===== config.mk =====
export PLATFORM = asap7
export DESIGN_NAME = counter_nbit
export DESIGN_NICKNAME = d
export VERILOG_FILES = /design/src/rtl/counter_pkg.sv /design/src/rtl/counter_nbit_next.sv /design/src/rtl/counter_nbit.sv
export SDC_FILE = /design/constraint.sdc
export NUM_CORES = 1
export LEC_CHECK = 0
export BUFFER_PORTS_ARGS = -buffer_cell BUFx2_ASAP7_75t_R
export CELL_PAD_IN_SITES_DETAIL_PLACEMENT = 0
export CELL_PAD_IN_SITES_GLOBAL_PLACEMENT = 1
export CORE_AREA = 1.5 1.5 5.6 5.8
export CORNER = BC
export CTS_CLUSTER_DIAMETER = 30
export DETAILED_ROUTE_END_ITERATION = 10
export DIE_AREA = 0 0 7.1 7.3
export GPL_ROUTABILITY_DRIVEN = 0
export PLACE_DENSITY = 0.78
export SETUP_SLACK_MARGIN = 20.0
export SYNTH_ARGS = -nofsm -noshare
export SYNTH_HDL_FRONTEND = slang
export SYNTH_SLANG_ARGS = --single-unit
export TNS_END_PERCENT = 20

===== constraint.sdc =====
# times in ps, capacitances in fF
create_clock -name clk -period 160 [get_ports clk]
set_input_delay 16 -clock clk [delete_from_list [all_inputs] [get_ports clk]]
set_output_delay 16 -clock clk [all_outputs]
set_load 1 [all_outputs]

===== src/rtl/counter_pkg.sv =====
// Shared definitions for the counter_nbit slice.
//   dir_e             : count direction encoding (DIR_DOWN=0, DIR_UP=1)
//   counter_params_ok : WIDTH/MOD legality check used at elaboration time
package counter_pkg;

  typedef enum logic {
    DIR_DOWN = 1'b0,
    DIR_UP   = 1'b1
  } dir_e;

  // Legal when 2 <= width <= 32 and 2 <= mod <= 2**width.
  function automatic bit counter_params_ok(input int unsigned width,
                                           input longint unsigned mod);
    if (width < 2 || width > 32) return 1'b0;
    if (mod < 2) return 1'b0;
    if (mod > (64'd1 << width)) return 1'b0;
    return 1'b1;
  endfunction

endpackage


===== src/rtl/counter_nbit_next.sv =====
// Combinational next-value and wrap detection for counter_nbit.
// Ports:
//   count      in  WIDTH  current registered count
//   up         in  1      direction (1 up, 0 down)
//   sat        in  1      1 = saturate at the boundary, 0 = wrap
//   next_count out WIDTH  value the count takes when enabled
//   wrap       out 1      next_count is a wrap transition (MOD-1->0 or 0->MOD-1)
module counter_nbit_next
  import counter_pkg::*;
#(
  parameter int unsigned     WIDTH = 4,
  parameter longint unsigned MOD   = 64'd1 << WIDTH
) (
  input  logic [WIDTH-1:0] count,
  input  logic             up,
  input  logic             sat,
  output logic [WIDTH-1:0] next_count,
  output logic             wrap
);

  // Arithmetic is done one bit wider so MOD = 2**WIDTH is representable.
  localparam logic [WIDTH:0]   MOD_W = (WIDTH+1)'(MOD);
  localparam logic [WIDTH-1:0] MAX_V = WIDTH'(MOD - 1);

  dir_e           dir;
  logic [WIDTH:0] wide;
  logic [WIDTH:0] inc;
  logic [WIDTH:0] dec;

  assign dir  = dir_e'(up);
  assign wide = {1'b0, count};
  assign inc  = wide + 1'b1;
  assign dec  = wide - 1'b1;

  always_comb begin
    next_count = count;
    wrap       = 1'b0;
    if (dir == DIR_UP) begin
      if (inc == MOD_W) begin
        if (!sat) begin
          next_count = '0;
          wrap       = 1'b1;
        end
      end else begin
        next_count = WIDTH'(inc);
      end
    end else begin
      if (count == '0) begin
        if (!sat) begin
          next_count = MAX_V;
          wrap       = 1'b1;
        end
      end else begin
        next_count = WIDTH'(dec);
      end
    end
  end

endmodule


===== src/rtl/counter_nbit.sv =====
// Modulo-MOD up/down counter with parallel load and registered terminal-count.
// Optional feature macro: COUNTER_NBIT_SAT_EN adds the sat input (saturate mode).
// Ports:
//   clk        in  1      clock, rising edge
//   reset      in  1      synchronous active-high reset (count=0, tc=0)
//   en         in  1      count enable
//   up         in  1      direction (1 up, 0 down)
//   load       in  1      parallel load strobe (beats en)
//   load_data  in  WIDTH  load value, clamped to MOD-1
//   sat        in  1      (COUNTER_NBIT_SAT_EN only) 1 saturate, 0 wrap
//   count      out WIDTH  registered count
//   tc         out 1      registered one-cycle pulse after a wrap transition
module counter_nbit
  import counter_pkg::*;
#(
  parameter int unsigned     WIDTH = 4,
  parameter longint unsigned MOD   = 64'd1 << WIDTH
) (
  input  logic             clk,
  input  logic             reset,
  input  logic             en,
  input  logic             up,
  input  logic             load,
  input  logic [WIDTH-1:0] load_data,
`ifdef COUNTER_NBIT_SAT_EN
  input  logic             sat,
`endif
  output logic [WIDTH-1:0] count,
  output logic             tc
);

  if (!counter_params_ok(WIDTH, MOD)) begin : g_illegal_params
    $error("counter_nbit: illegal WIDTH=%0d MOD=%0d", WIDTH, MOD);
  end

  localparam logic [WIDTH:0]   MOD_W = (WIDTH+1)'(MOD);
  localparam logic [WIDTH-1:0] MAX_V = WIDTH'(MOD - 1);

  logic             sat_mode;
  logic [WIDTH-1:0] next_count;
  logic             wrap;
  logic [WIDTH-1:0] load_value;

`ifdef COUNTER_NBIT_SAT_EN
  assign sat_mode = sat;
`else
  assign sat_mode = 1'b0;
`endif

  assign load_value = ({1'b0, load_data} >= MOD_W) ? MAX_V : load_data;

  counter_nbit_next #(
    .WIDTH (WIDTH),
    .MOD   (MOD)
  ) u_next (
    .count      (count),
    .up         (up),
    .sat        (sat_mode),
    .next_count (next_count),
    .wrap       (wrap)
  );

  always_ff @(posedge clk) begin
    if (reset) begin
      count <= '0;
      tc    <= 1'b0;
    end else if (load) begin
      count <= load_value;
      tc    <= 1'b0;
    end else if (en) begin
      count <= next_count;
      tc    <= wrap;
    end else begin
      tc    <= 1'b0;
    end
  end

endmodule


==> Yosys cells after proc, flatten, opt, wreduce, memory -nomap -nowiden <==
Cells that the tools add are included.
{ "word_totals": {"ff_bits": 5} }
{ "op_classes": {"addsub": 2, "eq_ne": 1, "n_mux": 8, "n_bitwise": 1, "reduce_logical": 3} }
{ "ops": {"columns": ["op", "count"], "rows": [
  ["2-to-1 mux 4 bit", 5],
  ["adder 4 x 1 -> 5 bit (second input constant)", 1],
  ["equality test 5 bit (second input constant)", 1],
  ["logical NOT 4 bit", 1],
  ["subtractor 4 x 1 -> 4 bit (second input constant)", 1],
  ["2-to-1 mux 1 bit", 3],
  ["OR reduction 3 bit", 1],
  ["nonzero test 2 bit", 1],
  ["inverter 1 bit", 1]
]} }

==> Logic depth before layout (Yosys ltp) <==
Gate-level depths: netlist of run 1.
{ "logic_depth": {"word_depth": 6, "ltp_mapped": 5, "ltp_nobuf": 4} }

==> By module <==
A second synthesis of run 1 with hierarchy kept.
{ "hier_totals": {"cells_unflattened": 74, "hier_area_um2": 7.975} }
{ "modules_own_cells": {"columns": ["module", "n_inst", "cells_each", "area_each_um2"], "rows": [
  ["counter_nbit_next", 1, 43, 4.389],
  ["counter_nbit", 1, 31, 3.587]
]} }

==> Worst setup path before layout of run 1 <==
No wires, ideal clock.
{ "synth_path": {"kind": "reg2reg", "from": "reg count[0]", "to": "reg count[1]", "arrival_ps": 130.1, "path_slack_ps": 14.7, "stages_incl_launch_ff": 5, "period_less_slack_ps": 145.3, "cell_sequence": "DFFHQNx1 > XOR2x1 > AND2x2 > XNOR2x1 > OA211x2"} }
{ "synth_via": {"elab_chain_cells": 6, "word_cells_on_any_way": 9} }
{ "synth_lines": {"columns": ["item", "line_no", "text"], "rows": [
  ["start, declared", "counter_nbit.sv:28", "output logic [WIDTH-1:0] count,"],
  ["start signal, assigned", "counter_nbit.sv:68", "count <= load_value;"],
  ["start signal, assigned", "counter_nbit.sv:71", "count <= next_count;"],
  ["adder 4 x 1 -> 5 bit", "counter_nbit_next.sv:32", "assign inc = wide + 1'b1;"],
  ["equality test 5 bit", "counter_nbit_next.sv:39", "if (inc == MOD_W) begin"],
  ["2-to-1 mux 4 bit", "counter_nbit_next.sv:39", null],
  ["2-to-1 mux 4 bit *", "counter_nbit_next.sv:38", "if (dir == DIR_UP) begin"],
  ["2-to-1 mux 4 bit *", "counter_nbit.sv:70", "end else if (en) begin"],
  ["2-to-1 mux 4 bit *", "counter_nbit.sv:67", "end else if (load) begin"]
]} }
Mark *: on every way between the ends. The rest lies on a longest branch, timed or not. The select of a mux whose other input is x is not followed.
A chain may end at the register's enable or synchronous reset.

==> Worst setup path after layout of run 1 <==
Ends and elaborated chain as after synthesis.

==> results of run 1 <==
==> per-stage QoR <==
step	power, W	hold WS [ps]	std cells
finish	0.000152	18.2	90
global route	0.000158	17.6	90
CTS	0.000153	18.0	90
detailed placement	0.000100	47.1	86
global placement	0.000100	47.1	86
floorplan	0.0000885	26.6	44
==> how the worst min path moves through the flow <==
stage	start	to	slack [ps]	cells after the start
3_5_place_dp	load	count[1]	47	2
6_report	load	count[1]	18	2
4_1_cts	load	count[1]	18	2
2_1_floorplan	en	tc	27	2
5_1_grt	load	count[1]	18	2
3_3_place_gp	load_data[2]	count[2]	47	3
==> power by group through the flow <==
| stage | combinational [W] | clock [W] | sequential [W] |
|---|---|---|---|
| 6_report | 0.0000403 | 0.0000533 | 0.0000587 |
| 5_1_grt | 0.0000422 | 0.0000572 | 0.0000591 |
| 4_1_cts | 0.0000407 | 0.0000539 | 0.0000588 |
| 3_5_place_dp | 0.0000406 | 0 | 0.0000599 |
| 3_3_place_gp | 0.0000406 | 0 | 0.0000598 |
| 2_1_floorplan | 0.0000294 | 0 | 0.0000591 |
==> critical path, stage by stage, from the launching register on <==
cell      delay, ps
DFFHQNx2         55
XOR2x1           19
AND2x2           18
XNOR2x1          15
OA211x2          21
==> kinds of logic after synthesis <==
family	count (synthesis)
XOR/XNOR	4
buffers and inverters	9
AND/OR/NAND/NOR	20
flip-flops	5
AO/OA/AOI/OAI	6
==> registers in the layout, summed over array words and instances, names as in the netlist <==
register,flops
tc,1
count,4
==> area by class of cell <==
class	instances	area, um^2	share of cell area (%)
Timing Repair Buffer	13	0.948	12.8
Sequential cell	5	1.47	19.8
Inverter	8	0.452	6.09
Clock buffer	4	0.292	3.93
Multi-Input combinational cell	30	3.38	45.6
Tap cell	30	0.875	11.8
==> synthesized netlist by cell type <==
master	instances	area, um^2
AND4x2	3	0.350
DFFHQNx1	5	1.46
AO21x1	1	0.0875
AO32x1	1	0.117
XOR2x1	1	0.175
INVx6	1	0.117
OA211x2	1	0.117
NOR2x1	2	0.175
AND4x1	3	0.306
OR3x1	2	0.175
BUFx3	1	0.0875
NOR3x1	2	0.321
XNOR2x2	1	0.160
OR3x2	1	0.102
INVx2	2	0.117
XOR2x2	1	0.160
AND2x2	3	0.262
XNOR2x1	1	0.175
OR3x4	1	0.131
INVx1	5	0.219
AND3x1	2	0.175
OA21x2	3	0.306
OR2x2	1	0.0875
==> layer usage <==
| metal | global-route usage, % | wire length (um) | vias to the layer above |
|---|---|---|---|
| M6 | 0 | 0 | 0 |
| M2 | 5.83 | 46 | 210 |
| M4 | 1.70 | 9 | 8 |
| M1 | - | - | 180 |
| M3 | 4.16 | 38 | 17 |
| M7 | 0 | 0 | - |
| M5 | 3.39 | 10 | 0 |
==> run summary, run 1 <==
Yosys cell types: 23
Number of hold buffers added after cts: 0
Final min period: 136 ps
Pwr Density: 20500 nW/um^2
MaxCap Viol Count: 0
Core area: 16.4 um^2
Total congestion overflow: 0
Ant diodes: 0
Adder-Cell Fraction of Synth Area: 0%
Most common library cell in the layout ignoring fill and taps: BUFx2
Die H: 7.30 um
Xor/xnor share of the synthesized area: 12.5%
Hold Crit Class: in2reg
Initial drt markers: 11
Final Cell Area: 7.42 um^2
# setup viols final: 0
Critical R2R Launch: count[0]
Worst Skew: 0.955 ps
Register area share after synthesis: 27.1%
CTS tree: built
Worst R2R Path Depth: 4
Critical Path RT: 179 ps
Die Footprint: 51.8 um^2
Yosys Warn Count: 1
Root Driver: BUFx2
Fin nets: 70
Worst-path fanout max: 5
Slew margin rel.: 88.2%
Switching Power: 0.0000432 W
Vias in the first global route: 426
Worst Setup EP: count[1]
Final WS setup: 24.4 ps
Share of cells above drive strength 1: 60.0%
Post-Route Utilization: 45.2%
Status: complete, no violations
Synth-to-Final Area Change: 37.9%
Routed WL: 105 um
Clk slew on worst S/H paths: 9 ps
Pre-CTS setup slack: 19.8 ps
Placed Instance Area: 7.13 um^2
Post-Syn Nets: 53
Sw Ratio: 28.3%
Number of fill cells: 105
Worst R2R End: count[1]
Port bufs: 13
Combinational Power Share: 26.4%
LEAKAGE: 4.65 nW
Starting Density: 32.8%
Fmax: 7370 MHz
Global-route wire length before repair: 180 um
Pin count of the biggest net entering global routing: 9
CTS Sinks: 5
Simple-Gate Fraction of Synth Area: 38.8%
Final worst path period share: 84.8%
DP Wirelength: 87.1 um
Crit path launch: count[0]
Rows: 15
Critical Path Source Type: register
Io pins: 14
Routed WL per cell: 1.17 um
Later-pin clock latency in the skew report: 26 ps
Antenna viol nets, final: 0
Post-synthesis compound-gate area fraction: 11.7%
Share of total power in the clock network: 35.0%
CTS H-tree depth: 1
Arr. time, crit path: 155 ps
Final-report hold violation count: 0
Number of CTS-inserted buffers: 3
RSZ-0062 raised after global routing: no
Cells after Synth: 44
Kind of end point of the critical path: register
Sequential Power Share: 38.5%
Most frequent cells in the layout: BUFx2, INVx1, DFFHQNx1
Postcts setup bufs: 0
Syn Area/Cell: 0.122 um^2
#FFs+latches synth: 5
Worst-Margin Slew: 37.9 ps
Clock buffer depth: 2
VDD IR-drop max: 0.00399 V
Via Count: 415
Die Span X: 7.10 um
Drt pass-1 iters: 3
CTS resizes: 0
Synthesized cell area: 5.38 um^2
Global Route Usage Sum: 2.97%
Largest family of logic cells by synthesized area: simple AND/OR/NAND/NOR gates
Max-slew violations: 0
Worst reg2reg setup slack: 24 ps
DRC: 0
Vias per inst: 4.61
Setup TNS Final: 0 ps
Int Pwr: 0.000109 W
Critical path type: reg2reg
Note: power is estimated with default switching activity, not from simulation.
==> run 2, diff against run 1 <==
- ABC_AREA: default -> 1
- CORE_AREA: 1.5 1.5 5.6 5.8 -> default
- CORE_MARGIN: default -> 1.5
- CORE_UTILIZATION: default -> 33
- DIE_AREA: 0 0 7.1 7.3 -> default
- PLACE_DENSITY: 0.78 -> 0.8
- clock period: 160 -> 110 ps (I/O delays scaled with it)
==> run 2 against run 1 <==
Compared with the run above: critical endpoint is now count[3]; sequential share of layout area down 3.4 points; setup slack worse by 48 ps; wire length up 5.7%; clock skew is essentially flat; the run now ends with negative setup slack unresolved; largest cell class unchanged; maximum frequency up 1.9%.
==> run summary, run 2 <==
Pin count of the biggest net entering global routing: 7 (-2)
Yosys Warn Count: 1 (unchanged)
Kind of end point of the critical path: register
DP Wirelength: 97.7 um (+12%)
Pre-CTS setup slack: -27.5 ps (-47.3 ps)
Worst-Margin Slew: 30.0 ps (-7.85 ps)
Critical R2R Launch: count[0]
Synth-to-Final Area Change: 58.8%
Global Route Usage Sum: 2.96% (-0.014 points)
Crit path launch: count[0]
Final-report hold violation count: 0 (unchanged)
Most frequent cells in the layout: BUFx3, BUFx2, NOR2x1
Critical Path RT: 132 ps (-47 ps)
Async SR Flop Fraction: 0% (unchanged)
Leading area contributor after synthesis: DFFHQNx1
LEAKAGE: 5.76 nW (+24%)
Slew margin rel.: 90.6% (+2.5 points)
DRC: 0 (unchanged)
Rows: 14 (-1)
#FFs+latches synth: 5 (unchanged)
Register area share after synthesis: 25.6% (-1.5 points)
Post-Layout Cell Count: 105 (+17%)
Final min period: 133 ps (-2.47 ps)
WL M3: 48 um (+26%)
Hold_sp: load_data[2]
Fin nets: 87 (+24%)
Antenna viol nets, final: 0 (unchanged)
Pwr Density: 27500 nW/um^2 (+34%)
Ant diodes: 0 (unchanged)
Status: complete, but fails checks
Clock buffer depth: 2 (unchanged)
Critical path type: reg2reg
Most common cell in the netlist: INVx1
Placed insts: 97 (+13%)
Worst Skew: 0.982 ps (+0.0270 ps)
Root Driver: BUFx2
Post-synth top flop: DFFHQNx1
Cells after Synth: 48 (+9.1%)
Io pins: 14 (unchanged)
Hold Crit Class: in2reg
Int Pwr: 0.000173 W (+59%)
Clk slew on worst S/H paths: 9 ps (about the same)
Final hold slack: 0.130 ps (-18.0 ps)
Final WS setup: -23.1 ps (-47.5 ps)
Initial drt markers: 0 (-11)
Top-area cell type share of the netlist area: 25.6% (-1.5 points)
Max-slew violations: 0 (unchanged)
Total power: 0.000249 W (+64%)
M4 WL: 12 um (+33%)
Number of CTS-inserted buffers: 3 (unchanged)
Total congestion overflow: 0 (unchanged)
Vias in the first global route: 470 (+10%)
VDD IR-drop max: 0.00489 V (+22%)
Vias per inst: 4.67 (+1.2%)
Die Span X: 7.16 um (+0.79%)
Die Footprint: 51.2 um^2 (-1.2%)
Largest regs: count x4, tc x1
Share of cells above drive strength 1: 59.7% (-0.26 points)
Sw Ratio: 30.6% (+2.2 points)
Largest register FFs: 4 (unchanged)
Die H: 7.16 um (-2.0%)
Routed WL per cell: 1.06 um (-9.4%)
Synth area leaders: DFFHQNx1, AOI21x1, OAI21x1
Sequential Power Share: 32.5% (-6.0 points)
Later-pin clock latency in the skew report: 26 ps (about the same)
Fmax: 7510 MHz (+1.9%)
Drt pass-1 iters: 1 (-2)
Worst-path fanout max: 4 (-1)
Top reg by flops: count
Arr. time, crit path: 155 ps (about the same)
Core area: 15.5 um^2 (-5.4%)
Post-synth top cells: INVx1, DFFHQNx1, NOR2x1
Critical Path Source Type: register
Post-Syn Nets: 57 (+7.5%)
Final worst path period share: 121% (+36 points)
RSZ-0062 raised after global routing: yes
Port bufs: 13 (unchanged)
Syn Area/Cell: 0.119 um^2 (-2.9%)
CTS Sinks: 5 (unchanged)
MaxCap Viol Count: 0 (unchanged)
Most common library cell in the layout ignoring fill and taps: BUFx3
Yosys cell types: 18 (-22%)
Share of total power in the clock network: 30.1% (-4.9 points)
CTS H-tree depth: 1 (unchanged)
Switching Power: 0.0000762 W (+77%)
# setup viols final: 8 (+8)
Via Count: 490 (+18%)
Combinational Power Share: 37.4% (+11 points)
Routed WL: 111 um (+5.7%)
CTS tree: built
Synthesized cell area: 5.70 um^2 (+6.0%)
Wire length on M2: 44 um (-4.3%)
Global-route wire length before repair: 184 um (+2.2%)
Worst reg2reg setup slack: -23 ps (-48 ps)
Starting Density: 36.7% (+3.9 points)
Violated checks: negative setup slack
[run 2: routing by layer]
metal	up-vias	GRT usage, %	share of wire, %
M1	215	-	-
M2	245	5.65	40
M3	23	4.82	43
M4	7	1.90	11
M5	0	2.43	4.5
M6	0	0	0
M7	-	0	0
[run 2: cells by family after synthesis]
logic type             count (synthesis)  synth area share (%)
AO/OA/AOI/OAI                         14                  28.9
XOR/XNOR                               2                  5.63
buffers and inverters                  9                  7.67
flip-flops                             5                  25.6
AND/OR/NAND/NOR                       18                  32.2
[run 2: power groups by stage]
stage	clock, W	sequential (W)	combinational (W)
after CTS	0.0000759	0.0000808	0.0000876
final	0.0000750	0.0000812	0.0000933
after global routing	0.0000791	0.0000813	0.0000974
after detailed placement	0	0.0000824	0.0000827
after floorplan	0	0.0000839	0.0000489
after global placement	0	0.0000823	0.0000829
[run 2: final cells by class]
cell class / count / area [um^2]
clock buffer: 4 / 0.292
timing repair buffer: 25 / 2.17
multi-input combinational: 34 / 3.81
tap: 28 / 0.816
sequential: 5 / 1.49
inverter: 9 / 0.481
fill: 109 / 6.46
[run 2: path summary, 6_finish.rpt]
check                                end  depth (start not counted)
worst min-delay path            count[2]                          3
worst min register to register  count[3]                          3
worst max-delay path            count[3]                          7
worst max register to register  count[3]                          7
[run 2: critical path: stages (launching register included)]
cell	delay, ps
DFFHQNx2	49
NAND2x2	18
BUFx3	16
NOR2x1	7
OAI21x1	10
NOR2x1	10
OAI21x1	11
AOI21x1	7
[run 2: what timing repair did]
action,in CTS,in global routing
pin swaps,2,4
hold buffers,1,0
setup endpoints to repair,10,10
resized for setup,7,2
endpoints found under the hold margin,2,0
setup buffers,1,2
[run 2: metrics by stage]
stage | utilization [%] | area, um^2 | TNS, ps
final | 58.4 | 9.05 | -120
after global routing | 58.4 | 9.05 | -147
after CTS | 56.8 | 8.81 | -121
after detailed placement | 53.2 | 8.25 | -104
after global placement | 53.2 | 8.25 | -99.7
after floorplan | - | 5.73 | -90.5
==> run 3, diff against run 2 <==
- ABC_AREA: 1 -> 0
- CORE_UTILIZATION: 33 -> 32
- PLACE_DENSITY: 0.8 -> 0.79
==> run 3 against run 2 <==
Compared with the run above: the run still ends with negative setup slack unresolved; highest routed layer unchanged; clock power grew 2%; die area down 1.6%; core utilization fell by 6.4 points; sequential cell count unchanged; clock skew down 0.051 ps; sequential power increased by 3.7%.
==> run summary, run 3 (synthesized netlist as in run 1, its figures left out) <==
Fin nets: 76 (-13%)
Share of cells above drive strength 1: 65.2% (+5.4 points)
CTS Sinks: 5 (unchanged)
Antenna viol nets, final: 0 (unchanged)
Critical Path RT: 127 ps (-5 ps)
Final worst path period share: 123% (+2.4 points)
Largest regs: count x4, tc x1
Critical R2R Launch: count[0]
Pwr Density: 29000 nW/um^2 (+5.3%)
Placed insts: 90 (-7.2%)
Post-Layout Cell Count: 94 (-10%)
Synth-to-Final Area Change: 48.0%
Worst-Margin Slew: 37.4 ps (+7.36 ps)
Register area: 1.47 um^2 (-0.98%)
Hold_sp: load
Later-pin clock latency in the skew report: 26 ps (about the same)
Die Footprint: 50.4 um^2 (-1.6%)
Slew margin rel.: 88.3% (-2.3 points)
Switching Power: 0.0000640 W (-16%)
DRC: 0 (unchanged)
DP Wirelength: 91.8 um (-6.0%)
Int Pwr: 0.000167 W (-3.6%)
Clk slew on worst S/H paths: 9 ps (about the same)
Area occupied by multi-input gates: 3.38 um^2 (-11%)
Share of total power in the clock network: 33.1% (+3.0 points)
Final-report hold violation count: 0 (unchanged)
Worst Hold Path EP: count[1]
RSZ-0062 raised after global routing: yes
Combinational Power Share: 30.4% (-7.0 points)
Port bufs: 13 (unchanged)
Global Route Usage Sum: 3.02% (+0.065 points)
Final WS setup: -25.8 ps (-2.65 ps)
Final min period: 136 ps (+2.65 ps)
Top reg by flops: count
Global-route wire length before repair: 186 um (+1.1%)
Io pins: 14 (unchanged)
Max-slew violations: 0 (unchanged)
Hold Crit Class: in2reg
Die Span X: 7.10 um (-0.78%)
Slowest Stage Delay on Critical Path: 54 ps (+5 ps)
Worst R2R Path Depth: 4 (-3)
VDD IR-drop max: 0.00635 V (+30%)
Routed WL: 108 um (-2.7%)
MaxCap Viol Count: 0 (unchanged)
Vias in the first global route: 464 (-1.3%)
Routed WL per cell: 1.15 um (+8.7%)
Critical Path Source Type: register
Sequential Power Share: 36.5% (+4.0 points)
Worst reg2reg setup slack: -26 ps (-3 ps)
Number of CTS-inserted buffers: 3 (unchanged)
Critical path type: reg2reg
Number of hold buffers added after cts: 0 (-1)
Crit-path slowest cell: DFFHQNx2
Postcts setup bufs: 0 (-1)
Largest register FFs: 4 (unchanged)
Worst R2R End: count[1]
Vias per inst: 4.77 (+2.1%)
Fmax: 7360 MHz (-2.0%)
Worst Skew: 0.931 ps (-0.0506 ps)
Root Driver: BUFx2
Kind of end point of the critical path: register
Post-Route Utilization: 52.0% (-6.4 points)
Cells along the critical path: XOR2x1 > AND2x2 > XNOR2x1 > OA211x2
Total congestion overflow: 0 (unchanged)
Core area: 15.3 um^2 (-1.3%)
Drt pass-1 iters: 2 (+1)
Status: complete, but fails checks
Via Count: 448 (-8.6%)
Worst-path fanout max: 5 (+1)
Clock buffer depth: 2 (unchanged)
CTS tree: built
Die H: 7.10 um (-0.78%)
Most common library cell in the layout ignoring fill and taps: BUFx2
Total power: 0.000231 W (-7.4%)
CTS H-tree depth: 1 (unchanged)
Final hold slack: 11.3 ps (+11.2 ps)
Arr. time, crit path: 153 ps (-2 ps)
Violated checks: negative setup slack
Number of fill cells: 83 (-24%)
Pin count of the biggest net entering global routing: 8 (+1)
Starting Density: 35.1% (-1.6 points)
# setup viols final: 8 (unchanged)
Hold path depth: 2 (-1)
Pre-CTS setup slack: -29.6 ps (-2.10 ps)
LEAKAGE: 5.28 nW (-8.4%)
Ant diodes: 0 (unchanged)
Sw Ratio: 27.7% (-2.9 points)
Initial drt markers: 11 (+11)
Most frequent cells in the layout: BUFx2, BUFx3, INVx1, DFFHQNx1
Rows: 14 (unchanged)
[run 3: area by class of cell]
type / count / share of cell area [%]
Sequential cell: 5 / 18.5
Tap cell: 28 / 10.3
Multi-Input combinational cell: 30 / 42.5
Timing Repair Buffer: 19 / 19.2
Clock buffer: 4 / 3.66
Inverter: 8 / 5.86
[run 3: worst max-delay path by stage]
stage,from,endpoint,slack [ps],cells after the start
2_1_floorplan,count[0],count[1],-28,4
3_3_place_gp,count[0],count[1],-28,4
3_5_place_dp,count[0],count[1],-30,4
4_1_cts,count[0],count[1],-26,4
5_1_grt,count[0],count[1],-27,4
6_report,count[0],count[1],-26,4
[run 3: critical path: cells and delay by family (launching register included)]
kind,cells,cell delay (ps)
AO/OA/AOI/OAI,1,21
flip-flops,1,54
AND/OR/NAND/NOR,1,17
XOR/XNOR,2,34
[run 3: routing by layer]
layer | part of all wire [%] | global-route usage [%] | wire length (um) | vias to the layer above
M7 | 0 | 0 | 0 | -
M6 | 0 | 0 | 0 | 0
M5 | 9.3 | 2.71 | 10 | 0
M4 | 7.4 | 1.83 | 8 | 8
M3 | 39 | 4.54 | 42 | 19
M2 | 43 | 6.14 | 46 | 229
M1 | - | - | - | 192
[run 3: power by group through the flow]
stage | combinational, W | clock (W) | sequential (W)
4_1_cts | 0.0000708 | 0.0000776 | 0.0000843
5_1_grt | 0.0000734 | 0.0000822 | 0.0000845
2_1_floorplan | 0.0000427 | 0 | 0.0000860
6_report | 0.0000703 | 0.0000764 | 0.0000842
3_5_place_dp | 0.0000687 | 0 | 0.0000859
3_3_place_gp | 0.0000684 | 0 | 0.0000860
[run 3: what timing repair did]
action	in CTS	in global routing
gates resized for setup	5	0
pin swaps	8	1
endpoints found under the hold margin	0	0
setup endpoints to repair	10	10
[run 3: per-stage QoR]
step                      setup TNS (ps)  area [um^2]
after global routing                -130         7.96
after floorplan                    -91.1         5.39
after global placement              -107         7.60
after CTS                           -108         7.96
after detailed placement            -110         7.60
final                               -108         7.96
